## src/rtl/div_seq.sv

```systemverilog
// Purpose : restoring radix-2 sequential divider for DIV/DIVU, one quotient bit per clock.
// Latency : start sampled at edge k -> ready_o after edge k+WIDTH+1; divide-by-zero after edge k+1.
// Backpr. : none internal; the requester holds start_i (and stalls) until ready_o, then drops start_i.
//
// Ports:
//   clk, rst                 clock, synchronous active-high reset
//   signed_div_i             1 = signed (DIV), 0 = unsigned (DIVU)
//   opdata1_i / opdata2_i    dividend / divisor, latched when the op is accepted
//   start_i                  request/hold, only looked at in FREE and END
//   annul_i                  abandons an op that is in progress (ON only)
//   result_o                 {remainder, quotient}, valid while ready_o=1
//   ready_o                  result valid
module div_seq #(
    parameter int WIDTH = 32
) (
    input  logic                 clk,
    input  logic                 rst,
    input  logic                 signed_div_i,
    input  logic [WIDTH-1:0]     opdata1_i,
    input  logic [WIDTH-1:0]     opdata2_i,
    input  logic                 start_i,
    input  logic                 annul_i,
    output logic [2*WIDTH-1:0]   result_o,
    output logic                 ready_o
);

    localparam int CW = $clog2(WIDTH) + 1;
    localparam logic [CW-1:0] LP_LAST = CW'(WIDTH);

    typedef enum logic [1:0] {
        S_FREE   = 2'd0,
        S_BYZERO = 2'd1,
        S_ON     = 2'd2,
        S_END    = 2'd3
    } state_t;

    state_t               r_state;
    logic [CW-1:0]        r_cnt;
    // r_dq starts as |dividend|; each step shifts its MSB into the partial
    // remainder and the new quotient bit into its LSB, so after WIDTH steps
    // it holds the unsigned quotient.
    logic [WIDTH-1:0]     r_dq;
    logic [WIDTH-1:0]     r_dvs;
    logic [WIDTH-1:0]     r_rem;
    logic                 r_sa;
    logic                 r_sb;
    logic                 r_sgn;
    logic [2*WIDTH-1:0]   r_result;
    logic                 r_ready;

    logic                 w_sa;
    logic                 w_sb;
    logic [WIDTH-1:0]     w_abs_a;
    logic [WIDTH-1:0]     w_abs_b;
    logic [WIDTH:0]       w_part;
    logic                 w_ge;
    logic [WIDTH-1:0]     w_rem_next;
    logic [WIDTH-1:0]     w_quot_fix;
    logic [WIDTH-1:0]     w_rem_fix;

    // Operand magnitudes: only negated when dividing signed and MSB is set.
    // The most negative value negates to itself, which reads correctly as an
    // unsigned magnitude of 2^(WIDTH-1).
    assign w_sa    = signed_div_i & opdata1_i[WIDTH-1];
    assign w_sb    = signed_div_i & opdata2_i[WIDTH-1];
    assign w_abs_a = w_sa ? (~opdata1_i + 1'b1) : opdata1_i;
    assign w_abs_b = w_sb ? (~opdata2_i + 1'b1) : opdata2_i;

    // Partial remainder is one bit wider than the divisor so the compare
    // cannot overflow; after a subtract the result is always < divisor and
    // fits back in WIDTH bits.
    assign w_part     = {r_rem, r_dq[WIDTH-1]};
    assign w_ge       = (w_part >= {1'b0, r_dvs});
    assign w_rem_next = w_ge ? (w_part[WIDTH-1:0] - r_dvs) : w_part[WIDTH-1:0];

    // Quotient sign is the XOR of operand signs; remainder follows dividend.
    assign w_quot_fix = (r_sgn & (r_sa ^ r_sb)) ? (~r_dq + 1'b1) : r_dq;
    assign w_rem_fix  = (r_sgn & r_sa) ? (~r_rem + 1'b1) : r_rem;

    always_ff @(posedge clk) begin
        if (rst) begin
            r_state  <= S_FREE;
            r_cnt    <= '0;
            r_dq     <= '0;
            r_dvs    <= '0;
            r_rem    <= '0;
            r_sa     <= 1'b0;
            r_sb     <= 1'b0;
            r_sgn    <= 1'b0;
            r_result <= '0;
            r_ready  <= 1'b0;
        end else begin
            case (r_state)
                S_FREE: begin
                    r_ready  <= 1'b0;
                    r_result <= '0;
                    if (start_i && !annul_i) begin
                        if (opdata2_i == '0) begin
                            r_state <= S_BYZERO;
                        end else begin
                            r_dq    <= w_abs_a;
                            r_dvs   <= w_abs_b;
                            r_rem   <= '0;
                            r_sa    <= w_sa;
                            r_sb    <= w_sb;
                            r_sgn   <= signed_div_i;
                            r_cnt   <= '0;
                            r_state <= S_ON;
                        end
                    end
                end

                S_BYZERO: begin
                    r_result <= '0;
                    r_ready  <= 1'b1;
                    r_state  <= S_END;
                end

                S_ON: begin
                    if (annul_i) begin
                        r_cnt   <= '0;
                        r_ready <= 1'b0;
                        r_state <= S_FREE;
                    end else if (r_cnt != LP_LAST) begin
                        r_rem <= w_rem_next;
                        r_dq  <= {r_dq[WIDTH-2:0], w_ge};
                        r_cnt <= r_cnt + 1'b1;
                    end else begin
                        r_result <= {w_rem_fix, w_quot_fix};
                        r_ready  <= 1'b1;
                        r_state  <= S_END;
                    end
                end

                S_END: begin
                    // Result is held as long as the requester keeps start_i up;
                    // dropping it is the handshake that frees the unit.
                    if (!start_i) begin
                        r_ready  <= 1'b0;
                        r_result <= '0;
                        r_state  <= S_FREE;
                    end
                end

                default: begin
                    r_state <= S_FREE;
                end
            endcase
        end
    end

    assign result_o = r_result;
    assign ready_o  = r_ready;

endmodule
```

## config.mk

```make
export PLATFORM = ihp-sg13g2
export DESIGN_NAME = div_seq
export DESIGN_NICKNAME = d
export VERILOG_FILES = /design/src/rtl/div_seq.sv
export SDC_FILE = /design/constraint.sdc
export NUM_CORES = 1
export LEC_CHECK = 0
export ABC_CLOCK_PERIOD_IN_PS = 3920
export BUFFER_PORTS_ARGS = -buffer_cell sg13g2_buf_2
export CAP_MARGIN = 25
export CORE_UTILIZATION = 50
export CTS_CLUSTER_SIZE = 6
export DETAILED_ROUTE_END_ITERATION = 8
export HOLD_SLACK_MARGIN = 0.1
export PLACE_DENSITY = 0.7
export SYNTH_ARGS = -nofsm -noshare
export SYNTH_HDL_FRONTEND = slang
export SYNTH_SLANG_ARGS = --single-unit
```

## constraint.sdc

```tcl
create_clock -name clk -period 3.92 [get_ports clk]
set_input_delay 0 -clock clk [delete_from_list [all_inputs] [get_ports clk]]
set_output_delay 0 -clock clk [all_outputs]
set_load 0.02 [all_outputs]
```

==> results of run 1 <==
flip-flops by register name, indices dropped and copies added, names as in the netlist:
signal    count
result_o     64
r_dq         32
r_dvs        32
r_rem        32
r_cnt         6
r_state       2
r_sa          1
r_sb          1
r_sgn         1
ready_o       1
placed cells by master (no fill, tap or decap), types with 33 or more instances in the layout:
cell type	instances
o21ai_1	139
dlygate4sd3_1	108
tiehi	172
buf_2	135
nor2_1	213
a221oi_1	37
a22oi_1	55
xor2_1	63
buf_1	106
a21oi_1	150
dfrbpq_1	172
nand3_1	37
xnor2_1	122
inv_1	72
nand2_1	99
nand2b_1	42
buf_8	33
path summary, 6_finish.rpt:
check / slack, ns / cells after the start / to
worst min-delay path: 0.25 / 4 / r_dvs[0]$_SDFFE_PP0P_
worst max register to register: 1.00 / 15 / r_rem[6]$_SDFFE_PP0P_
worst min register to register: 0.28 / 2 / result_o[25]$_SDFFE_PP0P_
worst max-delay path: 0.81 / 15 / r_dvs[27]$_SDFFE_PP0P_
through the flow:
stage | cell area (um^2) | hold WS, ns | instances
finish | 27000 | 0.250 | 1979
global route | 27000 | 0.251 | 1979
CTS | 27000 | 0.231 | 1979
detailed placement | 23700 | 0.219 | 1810
global placement | 23700 | 0.216 | 1810
floorplan | 22900 | 0.114 | 1711
cells in the mapped netlist (29+ instances only):
master	n
inv_1	60
xor2_1	63
nor2b_1	29
a22oi_1	55
nand2_2	30
xnor2_1	122
nand3_1	37
a21oi_1	150
o21ai_1	139
a221oi_1	37
nand2_1	99
nor3_1	30
dfrbpq_1	172
buf_1	116
nor2_1	213
nand2b_1	42
per-layer routing:
metal | GRT usage | vias to the layer above | routed length (um) | part of all wire
Metal5 | 0 | - | 36 | 0.00076
Metal4 | 0.00406 | 5 | 2380 | 0.051
Metal2 | 0.276 | 5308 | 25200 | 0.54
Metal1 | - | 6045 | - | -
Metal3 | 0.157 | 389 | 19400 | 0.41
cells by family (layout without fill, tap and decap cells):
logic type / Yosys count / count (layout) / share of synthesized area
simple gates: 592 / 592 / 0.237
compound gates: 388 / 388 / 0.177
buf+inv: 202 / 470 / 0.0727
xor+xnor: 185 / 185 / 0.124
flops: 172 / 172 / 0.389
other cells: 1 / 172 / 0.000335
critical path, delay by kind of cell:
family          cells  cell delay, ns
compound gates      1            0.07
xor+xnor            1            0.09
buf+inv             4            1.21
simple gates        9            1.99
layout make-up:
type,instances,share of cell area
Multi-Input combinational cell,1165,0.432
Clock buffer,49,0.0557
Sequential cell,172,0.312
Inverter,60,0.0121
Tie cell,172,0.0462
Timing Repair Buffer,349,0.139
Clock inverter,12,0.00242
power by group:
group          internal (mW)  total [mW]  switching, mW
clock network           1.22        1.82          0.599
logic                  0.343       0.763          0.419
registers               2.45        2.50         0.0518
total                   4.02        5.09           1.07
repair_timing:
action	CTS	global route
setup endpoints to repair	0	0
hold buffers	108	0
hold endpoints to repair	81	0
==> flow_metrics.env, run 1 <==
export IMPL_critical_path_slowest_cell="nor3_1"
export IMPL_run_status="finished with violations"
export IMPL_cts_buffers=49
export IMPL_violations="fanout limit"
export IMPL_final_nets=2038
export IMPL_final_seq_area_um2=8430
export IMPL_drc_violations=0
export IMPL_global_route_overflow_total=0
export IMPL_fill_cells=2166
export IMPL_yosys_warnings=1
export IMPL_timing_worst_slew_pin_value_ns=0.561
export IMPL_multi_input_area_um2=11700
export IMPL_diodes=0
export IMPL_p_leak_nw=1140
export IMPL_post_layout_total_power_mw=5.09
export IMPL_syn_mean_instance_area_um2=14.1
export IMPL_synth_yosys_seq_area_share=0.389
export IMPL_worst_skew_pair_latency_ns=0.37
export IMPL_place_port_buffers=133
export IMPL_mapped_area_um2=21700
export IMPL_setup_viol=0
export IMPL_timing_final_max_slew_violations=0
export IMPL_timing_slew_headroom=0.776
export IMPL_cpMostUsedCell="dlygate4sd3_1"
export IMPL_r2r_start="r_rem[9]$_SDFFE_PP0P_"
export IMPL_cell_type_with_the_largest_total_area_after_synthesis="dfrbpq_1"
export IMPL_final_setup_tns_ns=0
export IMPL_worst_clock_skew_ns=0.00815
export IMPL_die_area_um2=59100
export IMPL_drt_wirelength_per_cell_um=23.8
export IMPL_timing_hold_worst_start="opdata2_i[0]"
export IMPL_hold_class="input port to flop"
export IMPL_clock_tree_htree_level_count=5
export IMPL_grt_pass1_wl_um=74800
export IMPL_drt_total_wl_um=47100
export IMPL_dpl_worst_slack_ns=0.972
export IMPL_num_tap_cells=0
export IMPL_dieWidth_um=243
export IMPL_rsz_0062_raised_after_global_routing="no"
export IMPL_post_cts_repair_setup_buffers=0
export IMPL_syn2layout_area_growth_pct=24.5
export IMPL_irDropWorstVdd_mv=5.39
export IMPL_post_route_cells_drive_above_1_share=0.112
export IMPL_detail_route_antenna_nets=0
export IMPL_ys_types=34
export IMPL_critical_path_startpoint_type="input port"
export IMPL_post_synth_inst_count=1540
export IMPL_min_period_ns=3.11
export IMPL_critPathMaxStageDelay_ns=0.40
export IMPL_die_height_um=243
export IMPL_worst_setup_hold_path_clk_slew_ns=0.03
export IMPL_netlist_top_cells_area="dfrbpq_1 39%, xnor2_1 8.2%, nor2_1 7.1%"
export IMPL_drtPass1Iterations=4
export IMPL_coreArea_um2=42400
export IMPL_clock_sinks=172
export IMPL_dp_final_hpwl_um=35500
export IMPL_ys_ff_latch=172
export IMPL_timing_worst_setup_path_type="input port to flop"
export IMPL_fmax_ghz=0.322
export IMPL_initial_core_util=0.511
export IMPL_fin_crit_share=0.793
export IMPL_tritoncts="done"
export IMPL_number_of_max_fanout_violations_in_the_final_report=1
export IMPL_finalWeightedCongestion=0.529
export IMPL_timing_hold_violations_final=0
export IMPL_detailroute_via_count=11747
export IMPL_grt_start_max_net_pins=17
export IMPL_post_cts_resized=0
export IMPL_dr_first_iter_drc_count=745
export IMPL_gr_usage_all_layers=0.106
export IMPL_timing_max_cap_violations=0
export IMPL_path_cells="dlygate4sd3_1 -> buf_2 -> nor4_2 -> and4_1 -> nand4_1 -> nor4_2 -> nand3b_1 -> nor3_1 -> nand2_1 -> nor3_1 -> nor2_1 -> xnor2_1 -> dlygate4sd3_1 -> a21oi_1 -> dlygate4sd3_1"
export IMPL_cts_root_buf="buf_8"
export IMPL_num_rows=54
export IMPL_grt_pass1_vias=11467
export IMPL_avgViaCountPerCell=5.94
export IMPL_power_per_cell_area_nw_per_um2=188
export IMPL_antenna_found_initial=0
export IMPL_worstPathMaxFanout=7
export IMPL_ios=134
export IMPL_crit_path_start="opdata2_i[0]"
export IMPL_setup_ws_ns=0.811
export IMPL_postLayoutCoreUtil=0.636
export IMPL_cp_required_ns=4.18
export IMPL_yosys_area_top_type_share=0.389
export IMPL_cp_data_arrival_time_ns=3.37
export IMPL_synth_flop_cell="dfrbpq_1"
export IMPL_cts_max_path_buffers=3
export IMPL_cp_end_kind="flop"
Power figures use the tool's default switching activity.
==> run 2: changes to the inputs <==
ABC_CLOCK_PERIOD_IN_PS = 2700   (was 3920)
PLACE_DENSITY = 0.73   (was 0.7)
clock period = 2.7 ns   (was 3.92 ns; I/O delays follow)
==> flow_metrics.env, run 2 (synthesis gave the netlist of run 1 again) <==
export IMPL_run_status="finished with violations"
export IMPL_violations="fanout limit"
export IMPL_place_inst=1827
export IMPL_worst_skew_pair_latency_ns=0.38
export IMPL_postLayoutCoreUtil=0.639
export IMPL_global_route_overflow_total=0
export IMPL_fin_crit_share=0.954
export IMPL_r2r_start="r_dvs[0]$_SDFFE_PP0P_"
export IMPL_num_tap_cells=0
export IMPL_final_seq_area_um2=8430
export IMPL_post_route_cells_drive_above_1_share=0.115
export IMPL_hold_class="input port to flop"
export IMPL_crit_path_start="opdata1_i[0]"
export IMPL_final_nets=2056
export IMPL_cp_required_ns=2.93
export IMPL_cp_data_arrival_time_ns=2.81
export IMPL_hold_ws_ns=0.231
export IMPL_ios=134
export IMPL_grt_pass1_vias=11605
export IMPL_tritoncts="done"
export IMPL_timing_hold_worst_start="opdata2_i[0]"
export IMPL_worst_r2r_path_depth=14
export IMPL_clock_tree_htree_level_count=5
export IMPL_number_of_max_fanout_violations_in_the_final_report=1
export IMPL_wl_metal4_um=3260
export IMPL_diodes=0
export IMPL_cp_end_kind="flop"
export IMPL_irDropWorstVdd_mv=8.82
export IMPL_cts_buffers=49
export IMPL_gr_usage_all_layers=0.108
export IMPL_worst_clock_skew_ns=0.00984
export IMPL_dr_first_iter_drc_count=825
export IMPL_drt_wirelength_per_cell_um=24.6
export IMPL_timing_worst_slew_pin_value_ns=0.878
export IMPL_fmax_ghz=0.388
export IMPL_post_layout_total_power_mw=7.39
export IMPL_antenna_found_initial=0
export IMPL_topRoutingLayerUsed="Metal5"
export IMPL_setup_ws_ns=0.123
export IMPL_timing_final_max_slew_violations=0
export IMPL_route_metal3_wl_um=19300
export IMPL_clock_sinks=172
export IMPL_dp_final_hpwl_um=36600
export IMPL_power_per_cell_area_nw_per_um2=273
export IMPL_min_period_ns=2.58
export IMPL_timing_slew_headroom=0.650
export IMPL_detailroute_via_count=11838
export IMPL_place_port_buffers=133
export IMPL_ff2ff_setup_slack_ns=0.29
export IMPL_post_layout_nonfiller_instances=1997
export IMPL_p_leak_nw=1130
export IMPL_worstPathMaxFanout=4
export IMPL_timing_hold_worst_endpoint="r_dvs[0]$_SDFFE_PP0P_"
export IMPL_dpl_worst_slack_ns=0.256
export IMPL_detailed_place_area_um2=23800
export IMPL_fill_cells=2158
export IMPL_finalWeightedCongestion=0.539
export IMPL_critical_path_reg2reg_endpoint="r_rem[4]$_SDFFE_PP0P_"
export IMPL_critical_path_startpoint_type="input port"
export IMPL_multi_input_area_um2=11700
export IMPL_timing_hold_violations_final=0
export IMPL_drc_violations=0
export IMPL_grt_start_max_net_pins=17
export IMPL_detail_route_antenna_nets=0
export IMPL_drt_total_wl_um=49100
export IMPL_die_area_um2=59100
export IMPL_flip_flop_count_of_the_largest_register_all_copies_and_words_added=64
export IMPL_layout_cells_most_common="nor2_1"
export IMPL_timing_max_cap_violations=0
export IMPL_die_height_um=243
export IMPL_cts_max_path_buffers=3
export IMPL_worst_setup_hold_path_clk_slew_ns=0.03
export IMPL_coreArea_um2=42400
export IMPL_dieWidth_um=243
export IMPL_initial_core_util=0.511
export IMPL_final_setup_tns_ns=0
export IMPL_wl_metal2_um=26500
export IMPL_final_design_area_no_fill_um2=27100
export IMPL_layout_common_cells="213 x nor2_1, 172 x dfrbpq_1, 172 x tiehi"
export IMPL_avgViaCountPerCell=5.93
export IMPL_cts_root_buf="buf_8"
export IMPL_timing_worst_setup_path_type="input port to flop"
export IMPL_num_rows=54
export IMPL_setup_viol=0
export IMPL_hold_path_cell_count=4
export IMPL_drtPass1Iterations=5
export IMPL_grt_pass1_wl_um=76300
export IMPL_syn2layout_area_growth_pct=25.1
## run 2: worst max-delay path: stages
cell           delay (ns)
dlygate4sd3_1        0.37
buf_2                0.12
or4_1                0.27
nor4_2               0.18
nand4_1              0.13
buf_2                0.12
or4_1                0.26
nand3b_1             0.19
nor3_2               0.14
nand3b_1             0.17
o21ai_1              0.15
xor2_1               0.08
dlygate4sd3_1        0.39
nor2_1               0.08
a21oi_1              0.05
o21ai_1              0.10
## run 2: worst max-delay path by stage
stage | slack, ns | to | depth (start not counted)
after floorplan | 0.67 | r_rem[17]$_SDFFE_PP0P_ | 17
after global placement | 0.36 | r_dq[31]$_SDFFE_PP0P_ | 11
after detailed placement | 0.26 | r_dvs[7]$_SDFFE_PP0P_ | 15
after CTS | 0.10 | r_dvs[30]$_SDFFE_PP0P_ | 16
after global routing | -0.005 | r_dq[30]$_SDFFE_PP0P_ | 16
final | 0.12 | r_dq[30]$_SDFFE_PP0P_ | 16
## run 2: area by class of cell
type,instances,area share
Tie cell,172,0.0461
Multi-Input combinational cell,1165,0.431
Timing Repair Buffer,367,0.143
Inverter,60,0.0120
Sequential cell,172,0.311
Clock inverter,12,0.00241
Clock buffer,49,0.0555
## run 2: timing repair
item | 4_1_cts | 5_1_grt
gates resized for setup | 0 | 4
setup endpoints to repair | 0 | 34
setup buffers | 0 | 7
hold buffers | 102 | 0
endpoints found under the hold margin | 83 | 0
## run 2: power breakdown
part | switching (mW) | total, mW | internal (mW)
clock | 0.860 | 2.63 | 1.77
sequential | 0.0725 | 3.63 | 3.56
combinational | 0.623 | 1.12 | 0.498
total | 1.56 | 7.39 | 5.83
## run 2: metal layers
layer / up-vias / global-route usage
Metal2: 5261 / 0.284
Metal1: 6068 / -
Metal5: - / 0
Metal4: 7 / 0.00723
Metal3: 502 / 0.157
==> run 3: changes to the inputs <==
CORE_UTILIZATION = 34   (was 50)
PLACE_DENSITY = not set   (was 0.73)
==> flow_metrics.env, run 3 (synthesis gave the netlist of run 1 again) <==
export IMPL_run_status="finished with violations"
export IMPL_violations="fanout limit"
export IMPL_drc_violations=0
export IMPL_final_setup_tns_ns=0
export IMPL_grt_metal3_usage=0.127
export IMPL_grt_most_used_layer="Metal2"
export IMPL_antenna_found_initial=0
export IMPL_num_tap_cells=0
export IMPL_cts_buffers=49
export IMPL_flip_flop_count_of_the_largest_register_all_copies_and_words_added=64
export IMPL_timing_slew_headroom=0.868
export IMPL_setup_ws_ns=0.186
export IMPL_fill_cells=3862
export IMPL_grt_pass1_wl_um=77900
export IMPL_p_leak_nw=2380
export IMPL_detailed_place_area_um2=23800
export IMPL_grt_util_metal2=0.197
export IMPL_fmax_ghz=0.398
export IMPL_dieWidth_um=287
export IMPL_coreArea_um2=62900
export IMPL_cts_root_buf="buf_8"
export IMPL_critPathMaxStageDelay_ns=0.38
export IMPL_min_period_ns=2.51
export IMPL_number_of_max_fanout_violations_in_the_final_report=1
export IMPL_critical_path_slowest_cell="dlygate4sd3_1"
export IMPL_fin_crit_share=0.931
export IMPL_post_route_cells_drive_above_1_share=0.116
export IMPL_worst_skew_pair_latency_ns=0.38
export IMPL_initial_core_util=0.345
export IMPL_irDropWorstVdd_mv=6.17
export IMPL_cts_max_path_buffers=3
export IMPL_detail_route_antenna_nets=0
export IMPL_final_design_area_no_fill_um2=27200
export IMPL_setup_viol=0
export IMPL_gr_usage_all_layers=0.0800
export IMPL_path_cells="dlygate4sd3_1 -> buf_2 -> nor4_2 -> and4_1 -> nand4_1 -> nor4_2 -> nand3b_1 -> or3_1 -> o21ai_1 -> nor4_2 -> nand2_1 -> dlygate4sd3_1 -> a21oi_1 -> dlygate4sd3_1"
export IMPL_dr_first_iter_drc_count=569
export IMPL_cp_end_kind="flop"
export IMPL_critical_path_startpoint_type="input port"
export IMPL_worst_path_dominant_cell_family="simple AND/OR/NAND/NOR gates"
export IMPL_avgViaCountPerCell=5.74
export IMPL_finalWeightedCongestion=0.536
export IMPL_timing_max_cap_violations=0
export IMPL_diodes=0
export IMPL_ios=134
export IMPL_worstPathMaxFanout=6
export IMPL_dp_final_hpwl_um=39700
export IMPL_die_height_um=287
export IMPL_groute_layer_metal4_usage=0.00301
export IMPL_grt_start_max_net_pins=17
export IMPL_grt_pass1_vias=11310
export IMPL_clock_sinks=172
export IMPL_place_port_buffers=133
export IMPL_layout_cells_most_common="nor2_1"
export IMPL_rsz_0062_raised_after_global_routing="no"
export IMPL_final_nets=2057
export IMPL_syn2layout_area_growth_pct=25.4
export IMPL_timing_hold_violations_final=0
export IMPL_timing_worst_slew_pin_value_ns=0.331
export IMPL_cp_data_arrival_time_ns=2.77
export IMPL_worst_clock_skew_ns=0.00958
export IMPL_detailroute_via_count=11460
export IMPL_worst_setup_hold_path_clk_slew_ns=0.03
export IMPL_global_route_overflow_total=0
export IMPL_drt_total_wl_um=50400
export IMPL_tritoncts="done"
export IMPL_timing_worst_setup_path_type="input port to flop"
export IMPL_layout_common_cells="213 x nor2_1, 172 x dfrbpq_1, 172 x tiehi"
export IMPL_power_per_cell_area_nw_per_um2=272
export IMPL_drtPass1Iterations=5
export IMPL_dpl_worst_slack_ns=0.213
export IMPL_clock_tree_htree_level_count=5
export IMPL_die_area_um2=82600
export IMPL_hold_class="flop to flop"
export IMPL_drt_wirelength_per_cell_um=25.2
export IMPL_num_rows=66
export IMPL_cp_buffers_inverters=4
export IMPL_timing_final_max_slew_violations=0
export IMPL_cp_required_ns=2.95
## run 3: changes by cell type in the layout (fill, tap and decap cells not counted), sizes merged
cell         before  now
buf             314  312
dlygate4sd3     102  105
## run 3: final timing paths
path | start | to | slack, ns | cells past startpoint
max | opdata2_i[1] | r_sgn$_SDFFE_PP0P_ | 0.19 | 14
min | result_o[29]$_SDFFE_PP0P_ | result_o[29]$_SDFFE_PP0P_ | 0.29 | 2
max reg2reg | r_rem[6]$_SDFFE_PP0P_ | r_rem[3]$_SDFFE_PP0P_ | 0.32 | 14
min reg2reg | result_o[29]$_SDFFE_PP0P_ | result_o[29]$_SDFFE_PP0P_ | 0.29 | 2
## run 3: cell type report
class,instances,area [um^2],share of cell area
Clock buffer,49,1500,0.0554
Tie cell,172,1250,0.0459
Multi-Input combinational cell,1165,11700,0.430
Sequential cell,172,8430,0.310
Timing Repair Buffer,368,3920,0.144
Inverter,60,327,0.0120
Clock inverter,12,65.3,0.00240
## run 3: stage by stage
stage	power, mW	instances	utilization	hold slack (ns)
2_1_floorplan	4.42	1711	-	0.114
3_3_place_gp	4.65	1829	0.379	0.221
3_5_place_dp	4.66	1829	0.379	0.228
4_1_cts	7.42	1995	0.431	0.279
5_1_grt	7.69	1998	0.432	0.306
6_report	7.40	1998	0.432	0.290
## run 3: metal layers
layer	up-vias	wire (um)
Metal5	-	24
Metal4	2	1820
Metal3	288	21900
Metal2	5098	26700
Metal1	6072	-
## run 3: what timing repair did
| item | 4_1_cts | 5_1_grt |
|---|---|---|
| endpoints found under the setup margin | 0 | 6 |
| gates resized for setup | 0 | 2 |
| endpoints found under the hold margin | 92 | 0 |
| hold buffers | 105 | 0 |
| setup buffers | 0 | 3 |
## run 3: worst min-delay path, delay by kind of cell (launching register included)
kind / cells / cell delay [ns]
AND/OR/NAND/NOR: 1 / 0.04
flip-flops: 1 / 0.18
AO/OA/AOI/OAI: 1 / 0.04
## run 3: report_power, final
part	switching, mW	total [mW]	internal (mW)
logic	0.628	1.14	0.508
clock network	0.860	2.63	1.77
registers	0.0708	3.63	3.56
